$ cat src/rtl/nibble_serial_adder.sv
// Multi-word adder that reuses one 4-bit ripple-carry slice, one nibble per clock,
// with the carry registered between nibbles and valid/ready handshakes on both sides.
module nibble_serial_adder #(
    parameter int NIBBLES = 4,
    localparam int W = 4 * NIBBLES
) (
    input  logic         clk,
    input  logic         rst,
    input  logic         in_valid,
    output logic         in_ready,
    input  logic [W-1:0] x,
    input  logic [W-1:0] y,
    input  logic         cin,
    output logic         out_valid,
    input  logic         out_ready,
    output logic [W:0]   s,
    output logic         busy
);

    // A single-nibble configuration still needs a one-bit index register (held at zero).
    localparam int IDX_W = (NIBBLES > 1) ? $clog2(NIBBLES) : 1;
    localparam logic [IDX_W-1:0] LAST_IDX = IDX_W'(NIBBLES - 1);

    localparam logic [1:0] ST_IDLE = 2'd0;
    localparam logic [1:0] ST_ADD  = 2'd1;
    localparam logic [1:0] ST_DONE = 2'd2;

    logic [1:0]       state;
    logic [W-1:0]     op_x;
    logic [W-1:0]     op_y;
    logic             c_reg;
    logic [IDX_W-1:0] idx;
    logic [W:0]       s_reg;

    logic [3:0]       x_nib;
    logic [3:0]       y_nib;
    logic [3:0]       s4;
    logic [4:0]       carry;
    logic             co;
    logic             last;
    logic [W:0]       s_next;

    assign last = (idx == LAST_IDX);

    always_comb begin
        x_nib = '0;
        y_nib = '0;
        for (int n = 0; n < NIBBLES; n++) begin
            if (idx == IDX_W'(n)) begin
                x_nib = op_x[4*n +: 4];
                y_nib = op_y[4*n +: 4];
            end
        end
    end

    // Same full-adder equations as the standalone 4-bit RCA: sum = parity, carry = majority.
    always_comb begin
        s4       = '0;
        carry    = '0;
        carry[0] = c_reg;
        for (int i = 0; i < 4; i++) begin
            s4[i]      = x_nib[i] ^ y_nib[i] ^ carry[i];
            carry[i+1] = (x_nib[i] & y_nib[i]) | (x_nib[i] & carry[i]) | (y_nib[i] & carry[i]);
        end
        co = carry[4];
    end

    always_comb begin
        s_next = s_reg;
        for (int n = 0; n < NIBBLES; n++) begin
            if (idx == IDX_W'(n)) begin
                s_next[4*n +: 4] = s4;
            end
        end
        if (last) begin
            s_next[W] = co;
        end
    end

    always_ff @(posedge clk) begin
        if (rst) begin
            state <= ST_IDLE;
            op_x  <= '0;
            op_y  <= '0;
            c_reg <= 1'b0;
            idx   <= '0;
            s_reg <= '0;
        end else begin
            case (state)
                ST_IDLE: begin
                    if (in_valid) begin
                        op_x  <= x;
                        op_y  <= y;
                        c_reg <= cin;
                        idx   <= '0;
                        s_reg <= '0;
                        state <= ST_ADD;
                    end
                end
                ST_ADD: begin
                    s_reg <= s_next;
                    c_reg <= co;
                    if (last) begin
                        state <= ST_DONE;
                    end else begin
                        idx <= idx + IDX_W'(1);
                    end
                end
                ST_DONE: begin
                    if (out_ready) begin
                        state <= ST_IDLE;
                    end
                end
                default: state <= ST_IDLE;
            endcase
        end
    end

    assign in_ready  = (state == ST_IDLE);
    assign out_valid = (state == ST_DONE);
    assign busy      = (state == ST_ADD) || (state == ST_DONE);
    assign s         = s_reg;

endmodule

$ cat config.mk
export PLATFORM = asap7
export DESIGN_NAME = nibble_serial_adder
export DESIGN_NICKNAME = d
export VERILOG_FILES = /design/src/rtl/nibble_serial_adder.sv
export SDC_FILE = /design/constraint.sdc
export NUM_CORES = 1
export LEC_CHECK = 0
export ABC_AREA = 0
export BUFFER_PORTS_ARGS = -buffer_cell BUFx4_ASAP7_75t_R
export CAP_MARGIN = 15
export CORE_ASPECT_RATIO = 1.5
export CORE_MARGIN = 1
export CORE_UTILIZATION = 40
export CORNER = BC
export CTS_BUF_LIST = BUFx4_ASAP7_75t_R BUFx8_ASAP7_75t_R
export CTS_CLUSTER_DIAMETER = 8
export DETAILED_ROUTE_END_ITERATION = 12
export SYNTH_ARGS = -nofsm -noshare
export SYNTH_HDL_FRONTEND = slang
export SYNTH_SLANG_ARGS = --single-unit
$ cat constraint.sdc
# times in ps, capacitances in fF
create_clock -name clk -period 480 [get_ports clk]
set_clock_uncertainty 15 [all_clocks]
set_input_delay 24 -clock clk [delete_from_list [all_inputs] [get_ports clk]]
set_output_delay 24 -clock clk [all_outputs]
set_load 1 [all_outputs]
==> results of run 1 <==
[how the worst max path moves through the flow]
stage,endpoint,slack [ps]
after floorplan,s[14],121
after global placement,s[14],118
after detailed placement,s[14],110
after CTS,s[14],113
after global routing,s[14],103
final,s[14],115
[layout by cell type (no fill, tap or decap), drive strengths merged, types with 11 or more instances in the layout]
cell type,Yosys,layout
AO21,12,12
NAND2,38,38
NOR2,11,11
BUF,21,114
AND2,12,12
OA211,48,48
INV,36,37
OR2,17,17
DFFHQN,54,54
[worst max-delay path: cells and delay by family (launching register included)]
kind | cells | cell delay [ps]
flip-flops | 1 | 77
AO/OA/AOI/OAI | 3 | 69
buffers and inverters | 1 | 21
adder cells (fa/ha/maj) | 3 | 129
AND/OR/NAND/NOR | 2 | 43
[routing by layer]
| metal | up-vias | track usage | wire length [µm] |
|---|---|---|---|
| M7 | - | 0 | 0 |
| M6 | 0 | 0 | 0 |
| M5 | 0 | 0.0312 | 41 |
| M4 | 36 | 0.0234 | 53 |
| M3 | 130 | 0.163 | 433 |
| M2 | 1583 | 0.137 | 282 |
| M1 | 1242 | - | - |
[metrics by stage]
step / util / area (µm²) / instances / hold slack [ps] / power, W
4_1_cts: 0.531 / 50.8 / 491 / 3.36 / 0.000408
5_1_grt: 0.531 / 50.8 / 491 / 2.66 / 0.000418
3_3_place_gp: 0.484 / 46.2 / 434 / 31.2 / 0.000302
2_1_floorplan: - / 39.6 / 309 / 16.8 / 0.000278
6_report: 0.531 / 50.8 / 491 / 3.27 / 0.000406
3_5_place_dp: 0.484 / 46.2 / 434 / 30.9 / 0.000303
[repair_timing]
item / 4_1_cts / 5_1_grt
endpoints found under the hold margin: 32 / 0
setup buffers: 0 / 0
hold buffers: 49 / 0
[power by group through the flow]
stage / registers (W) / clock network, W / logic [W]
4_1_cts: 0.000196 / 0.000103 / 0.000109
3_3_place_gp: 0.000203 / 0 / 0.0000994
6_report: 0.000196 / 0.000102 / 0.000109
5_1_grt: 0.000197 / 0.000107 / 0.000114
3_5_place_dp: 0.000203 / 0 / 0.000100
2_1_floorplan: 0.000199 / 0 / 0.0000792
[synth_stat cells, types with 9 or more instances]
library cell / instances / area share
NOR2x1: 11 / 0.024
AND3x1: 9 / 0.020
INVx1: 34 / 0.038
NAND2x1: 38 / 0.084
OR2x2: 17 / 0.038
OA211x2: 48 / 0.14
AO21x1: 12 / 0.026
OAI21x1: 10 / 0.029
OA21x2: 10 / 0.026
AND2x2: 12 / 0.026
DFFHQNx1: 54 / 0.40
BUFx2: 17 / 0.031
[layout make-up]
class,count,area share
Multi-Input combinational cell,198,0.402
Inverter,36,0.0316
Sequential cell,54,0.310
Timing Repair Buffer,107,0.186
Tap cell,88,0.0506
Clock inverter,1,0.00201
Clock buffer,7,0.0169
[logic make-up after synthesis]
logic type | Yosys count | synth area share
simple gates | 101 | 0.228
compound gates | 93 | 0.268
buf+inv | 57 | 0.0872
flops | 54 | 0.397
fa+ha+maj | 3 | 0.0155
xor+xnor | 1 | 0.00405
==> results.json, run 1 <==
{
  "multiInputGateArea_um2": 20.4,
  "drv_cap": 0,
  "period_share": 0.760,
  "slew_headroom": 0.391,
  "htree_num_levels": 2,
  "port_buffers": 56,
  "worstReg2RegStart": "idx[0]",
  "slew_violations": 0,
  "gp_congestion": 0.563,
  "period_minus_slack_ps": 365,
  "dieArea_um2": 144,
  "finalWorstSetupSlack_ps": 115,
  "grt_pass1_vias": 2895,
  "vdd_drop_max_uv": 1860,
  "min_path_type": "in -> reg",
  "combinationalPowerShare": 0.268,
  "clock-root-buffer": "BUFx4",
  "worst_path_most_repeated_cell": "FAx1",
  "mappedNetlistArea_um2": 39.6,
  "clockBufferDepth": 2,
  "via_count": 2991,
  "r2r-end": "s[14]",
  "regToRegSetupSlack_ps": 115,
  "crit_path_cell_trace": "INVx2 > OA211x2 > AO21x1 > FAx1 > FAx1 > FAx1 > OR4x1 > OA21x2 > NOR2x1",
  "cp-startpoint": "idx[0]",
  "core_um2": 95.6,
  "cts-buffers-inserted": 5,
  "drive_gt1_frac": 0.514,
  "tns_ps": 0,
  "pin_count": 57,
  "critPathKind": "reg -> reg",
  "largest_register_ffs": 17,
  "cts_resized": 0,
  "power_density_nw_per_um2": 8000,
  "synth_fp_nets": 349,
  "grt_use_total": 0.0736,
  "diodes": 0,
  "fillers": 540,
  "hp-start": "x[14]",
  "slowest_stage": "FAx1",
  "areaGrowthSynthToFinish_pct": 28.1,
  "cts_tree": "built",
  "power.net_switching_w": 0.000114,
  "arrival_ps": 387,
  "syn_avg_cell_area_um2": 0.128,
  "grt_max_degree": 46,
  "cts.sinks": 54,
  "grt.overflow.total": 0,
  "cp_max_fo": 18,
  "clock_power_share": 0.250,
  "dp.final_hpwl_um": 592,
  "synth_cells": 309,
  "fmax_mhz": 2740,
  "routedWlPerCell_um": 1.65,
  "ys.flop_type": "DFFHQNx1",
  "grt_pass1_wl_um": 1330,
  "synth_cell_types": 27,
  "pwr-share-seq": 0.482,
  "drc": 0,
  "holdPathStages": 3,
  "clock_latency_ps": 46,
  "via_per_inst": 6.09,
  "async_reset_ff_frac": 0,
  "drt_iter0_drc": 117,
  "wl_um": 810,
  "outcome": "finished, final reports clean",
  "setup_viol": 0,
  "seq_area_um2": 15.7,
  "switching_share": 0.281,
  "critPathMaxStageDelay_ps": 80,
  "hold_viol": 0,
  "fin_nets": 442,
  "die_width_um": 10.1,
  "worstHoldEndpoint": "op_x[14]",
  "rows": 44,
  "ys_seq_area_frac": 0.397,
  "r2r_cells": 9,
  "ant_nets": 0,
  "synth-seq-cells": 54,
  "clk_pin_slew_ps": 24,
  "firstDrtPassIters": 4,
  "rsz0062_at_grt": "false",
  "start_util": 0.414,
  "cp-start-kind": "flop",
  "required_ps": 502,
  "endpoint_kind": "flop",
  "yosys_warnings": 1,
  "p_int_w": 0.000292,
  "die_y_um": 14.2,
  "pre_cts_ws_ps": 110,
  "leakagePower_nw": 31.9,
  "worstMarginPinSlew_ps": 195
}
Note: power is estimated with default switching activity, not from simulation.
==> inputs of run 2 (changes only) <==
==> constraint.sdc (replaced) <==
# times in ps, capacitances in fF
create_clock -name clk -period 330 [get_ports clk]
set_clock_uncertainty 15 [all_clocks]
set_input_delay 16.5 -clock clk [delete_from_list [all_inputs] [get_ports clk]]
set_output_delay 16.5 -clock clk [all_outputs]
set_load 1 [all_outputs]
==> results.json, run 2 (synthesis gave the netlist of run 1 again) <==
{
  "slew_violations": 0,
  "worstMarginPinSlew_ps": 122,
  "min_path_type": "in -> reg",
  "period_share": 0.964,
  "port_buffers": 56,
  "largest_register_ffs": 17,
  "die_y_um": 14.2,
  "slew_headroom": 0.618,
  "slowest_stage": "FAx1",
  "hold_viol": 0,
  "cp-start-kind": "flop",
  "crit_path_cell_trace": "BUFx6f > NAND2x1 > OA211x2 > AO21x1 > FAx1 > FAx1 > FAx1 > BUFx3 > OR4x1 > OA21x2 > NOR2x1",
  "grt_use_total": 0.0738,
  "seq_area_um2": 15.7,
  "die_width_um": 10.1,
  "drv_cap": 0,
  "final_cell_mix": "BUFx4, BUFx2, DFFHQNx1, OA211x2, NAND2x1",
  "firstDrtPassIters": 4,
  "setup_viol": 0,
  "cts.sinks": 54,
  "fillers": 525,
  "cts_tree": "built",
  "core_um2": 95.6,
  "clk_pin_slew_ps": 23,
  "arrival_ps": 340,
  "fin_area_um2": 52.2,
  "endpoint_kind": "flop",
  "drive_gt1_frac": 0.534,
  "vdd_drop_max_uv": 3270,
  "clock-root-buffer": "BUFx4",
  "htree_num_levels": 2,
  "start_util": 0.414,
  "grt_max_degree": 58,
  "diodes": 0,
  "rows": 44,
  "cp_max_fo": 20,
  "grt.overflow.total": 0,
  "grt_pass1_wl_um": 1330,
  "critPathMaxStageDelay_ps": 54,
  "areaGrowthSynthToFinish_pct": 31.8,
  "leakagePower_nw": 33.3,
  "drt_iter0_drc": 65,
  "fin_nets": 460,
  "power_w": 0.000591,
  "dp.final_hpwl_um": 589,
  "fmax_mhz": 3140,
  "power_density_nw_per_um2": 11300,
  "critPathKind": "reg -> reg",
  "gp_congestion": 0.574,
  "clock_latency_ps": 45,
  "via_per_inst": 6.03,
  "pin_count": 57,
  "worst_path_most_repeated_cell": "FAx1",
  "instances_no_fill": 509,
  "ant_nets": 0,
  "cts-buffers-inserted": 5,
  "routedWlPerCell_um": 1.61,
  "clockBufferDepth": 2,
  "multiInputGateArea_um2": 20.4,
  "drc": 0,
  "dieArea_um2": 144,
  "required_ps": 352,
  "place_area_um2": 46.7,
  "via_count": 3068,
  "period_minus_slack_ps": 318,
  "outcome": "finished, final reports clean",
  "tns_ps": 0,
  "grt_pass1_vias": 3032,
  "dpl.cell_count": 438,
  "wl_um": 817,
  "rsz0062_at_grt": "false"
}
## run 2: cell count changes in the layout (fill, tap and decap cells not counted)
cell,change
BUFx2,+13
BUFx3,+3
BUFx6f,+2
BUFx4,+1
BUFx8,-1
INVx5,-1
INVx6,+1
## run 2: what timing repair did
item	in CTS	in global routing
setup endpoints to repair	0	1
hold buffers	62	0
gates resized for setup	0	0
hold endpoints to repair	44	0
setup buffers	0	1
## run 2: layout make-up
cell class | count | share of cell area
multi-input combinational | 198 | 0.391
sequential | 54 | 0.302
timing repair buffer | 125 | 0.210
tap | 88 | 0.0492
inverter | 36 | 0.0307
clock buffer | 7 | 0.0151
clock inverter | 1 | 0.00223
## run 2: worst paths after layout
path	from	to	slack (ps)	cells after the start
max	idx[1]	s[14]	12	11
min	y[1]	op_y[1]	4	4
max reg2reg	idx[1]	s[14]	12	11
min reg2reg	s[2]	s[2]	34	3
## run 2: worst max-delay path: cells and delay by family (launching register included)
| kind | cells | cell delay (ps) |
|---|---|---|
| adders and majority gates | 3 | 103 |
| buffers and inverters | 2 | 42 |
| DFF | 1 | 44 |
| AOI/OAI and AO/OA | 3 | 60 |
| and+or+nand+nor | 3 | 41 |
## run 2: through the flow
step                worst slack, ps   util  hold WS [ps]
floorplan                     -6.31      -          9.35
global placement               5.35  0.488          23.7
detailed placement             2.65  0.488          23.7
CTS                            3.89  0.545          2.77
global route                   2.65  0.546          2.29
finish                         11.8  0.546          3.71
## run 2: routing by layer
metal,vias up,wire [µm],global-route usage
M1,1278,-,-
M2,1607,286,0.142
M3,142,428,0.157
M4,41,55,0.0257
M5,0,47,0.0333
M6,0,0,0
M7,-,0,0
## run 2: report_power, final
| part | total, W | internal, W | switching (W) |
|---|---|---|---|
| Clock | 0.000142 | 0.0000604 | 0.0000814 |
| Combinational | 0.000166 | 0.0000923 | 0.0000738 |
| Sequential | 0.000283 | 0.000270 | 0.0000124 |
| Total | 0.000591 | 0.000423 | 0.000168 |
==> inputs of run 3 (changes only) <==
--- a/config.mk
+++ b/config.mk
@@ -10,9 +10,9 @@
 export CAP_MARGIN = 15
 export CORE_ASPECT_RATIO = 1.5
 export CORE_MARGIN = 1
-export CORE_UTILIZATION = 40
+export CORE_UTILIZATION = 23
 export CORNER = BC
-export CTS_BUF_LIST = BUFx4_ASAP7_75t_R BUFx8_ASAP7_75t_R
+export CTS_BUF_LIST = BUFx8_ASAP7_75t_R BUFx16f_ASAP7_75t_R
 export CTS_CLUSTER_DIAMETER = 8
 export DETAILED_ROUTE_END_ITERATION = 12
 export SYNTH_ARGS = -nofsm -noshare
==> constraint.sdc (replaced) <==
# times in ps, capacitances in fF
create_clock -name clk -period 330 [get_ports clk]
set_clock_uncertainty 15 [all_clocks]
set_input_delay 33 -clock clk [delete_from_list [all_inputs] [get_ports clk]]
set_output_delay 33 -clock clk [all_outputs]
set_load 1 [all_outputs]
==> results.json, run 3 (synthesis gave the netlist of run 1 again) <==
{
  "critPathKind": "reg -> reg",
  "largest_register_ffs": 17,
  "core_um2": 169,
  "cp-start-kind": "flop",
  "final_cell_mix": "BUFx4, DFFHQNx1, OA211x2, NAND2x1, INVx1",
  "die_width_um": 12.7,
  "worstMarginPinSlew_ps": 135,
  "hold_viol": 0,
  "cts_resized": 0,
  "outcome": "finished, final reports clean",
  "endpoint_kind": "flop",
  "period_share": 0.965,
  "rows": 59,
  "ant_nets": 0,
  "firstDrtPassIters": 4,
  "grt_max_degree": 58,
  "seq_area_um2": 15.7,
  "power_density_nw_per_um2": 12200,
  "period_minus_slack_ps": 318,
  "clock-root-buffer": "BUFx8",
  "finalWorstSetupSlack_ps": 11.7,
  "slowest_stage": "FAx1",
  "drt_iter0_drc": 57,
  "setup_viol": 0,
  "worst_path_most_repeated_cell": "FAx1",
  "fin_nets": 399,
  "slew_headroom": 0.578,
  "grt_pass1_wl_um": 1390,
  "critPathBufInv": 1,
  "fillers": 817,
  "pre_cts_ws_ps": 8.13,
  "drv_cap": 0,
  "clk_pin_slew_ps": 14,
  "via_count": 2797,
  "start_util": 0.234,
  "dp.final_hpwl_um": 687,
  "gp_congestion": 0.565,
  "dieArea_um2": 230,
  "critPathTopFamily": "adder cells",
  "hold_ws_ps": 2.57,
  "areaGrowthSynthToFinish_pct": 23.4,
  "clock_latency_ps": 38,
  "diodes": 0,
  "pin_count": 57,
  "grt_use_total": 0.0475,
  "routedWlPerCell_um": 1.82,
  "die_y_um": 18.1,
  "arrival_ps": 334,
  "critPathMaxStageDelay_ps": 76,
  "cts.sinks": 54,
  "vdd_drop_max_uv": 3390,
  "cp_max_fo": 15,
  "grt_pass1_vias": 2801,
  "crit_path_cell_trace": "BUFx6f > NAND2x1 > OA211x2 > AO21x1 > FAx1 > FAx1 > FAx1 > OR4x1 > OA21x2 > NOR2x1",
  "rsz0062_at_grt": "false",
  "via_per_inst": 5.85,
  "grt.overflow.total": 0,
  "utilization": 0.288,
  "clockBufferDepth": 2,
  "multiInputGateArea_um2": 20.4,
  "cts-buffers-inserted": 5,
  "layout_commonest_cell": "BUFx4",
  "cts_tree": "built",
  "wl_um": 868,
  "port_buffers": 56,
  "required_ps": 345,
  "htree_num_levels": 2,
  "min_path_type": "in -> reg",
  "leakagePower_nw": 30.8,
  "drc": 0,
  "drive_gt1_frac": 0.453,
  "slew_violations": 0,
  "fmax_mhz": 3140
}
[run 3: cell type report]
class	count	share of cell area
clock buffer	6	0.0215
clock inverter	2	0.00209
inverter	36	0.0328
multi-input combinational	198	0.418
sequential	54	0.322
tap	118	0.0704
timing repair buffer	64	0.133
[run 3: power by group]
part / total, W / internal [W] / switching, W
Combinational: 0.000151 / 0.0000793 / 0.0000712
Clock: 0.000163 / 0.0000842 / 0.0000792
Sequential: 0.000284 / 0.000272 / 0.0000114
Total: 0.000598 / 0.000436 / 0.000162
[run 3: worst paths after layout]
| path | cells past startpoint | start | endpoint | slack [ps] |
|---|---|---|---|---|
| setup / recovery | 10 | idx[1] | s[14] | 12 |
| hold / removal | 3 | out_ready | state[1] | 3 |
| setup reg to reg | 10 | idx[1] | s[14] | 12 |
| hold reg to reg | 2 | s[12] | s[12] | 34 |
[run 3: per-stage QoR]
step	instance area (µm²)	total power, W	std cells	TNS [ps]
after floorplan	40.0	0.000406	309	-6.31
after global placement	47.6	0.000441	469	0
after detailed placement	47.6	0.000442	469	0
after CTS	48.9	0.000601	478	0
after global routing	48.9	0.000616	478	0
final	48.9	0.000598	478	0
[run 3: routing by layer]
metal / wire (µm) / global-route usage / share of wire / vias to the layer above
M1: - / - / - / 1156
M2: 319 / 0.0917 / 0.37 / 1481
M3: 453 / 0.103 / 0.52 / 106
M4: 37 / 0.0131 / 0.043 / 54
M5: 57 / 0.0237 / 0.066 / 0
M6: 0 / 0 / 0 / 0
M7: 0 / 0 / 0 / -
[run 3: repair_timing]
item | 4_1_cts | 5_1_grt
hold buffers | 1 | 0
setup buffers | 0 | 0
hold endpoints to repair | 3 | 0
[run 3: worst reg2reg max path, delay by kind of cell (launching register included)]
kind,cells,stage delay [ps]
buffers and inverters,1,20
adders and majority gates,3,125
DFF,1,42
AOI/OAI and AO/OA,3,60
and+or+nand+nor,3,49
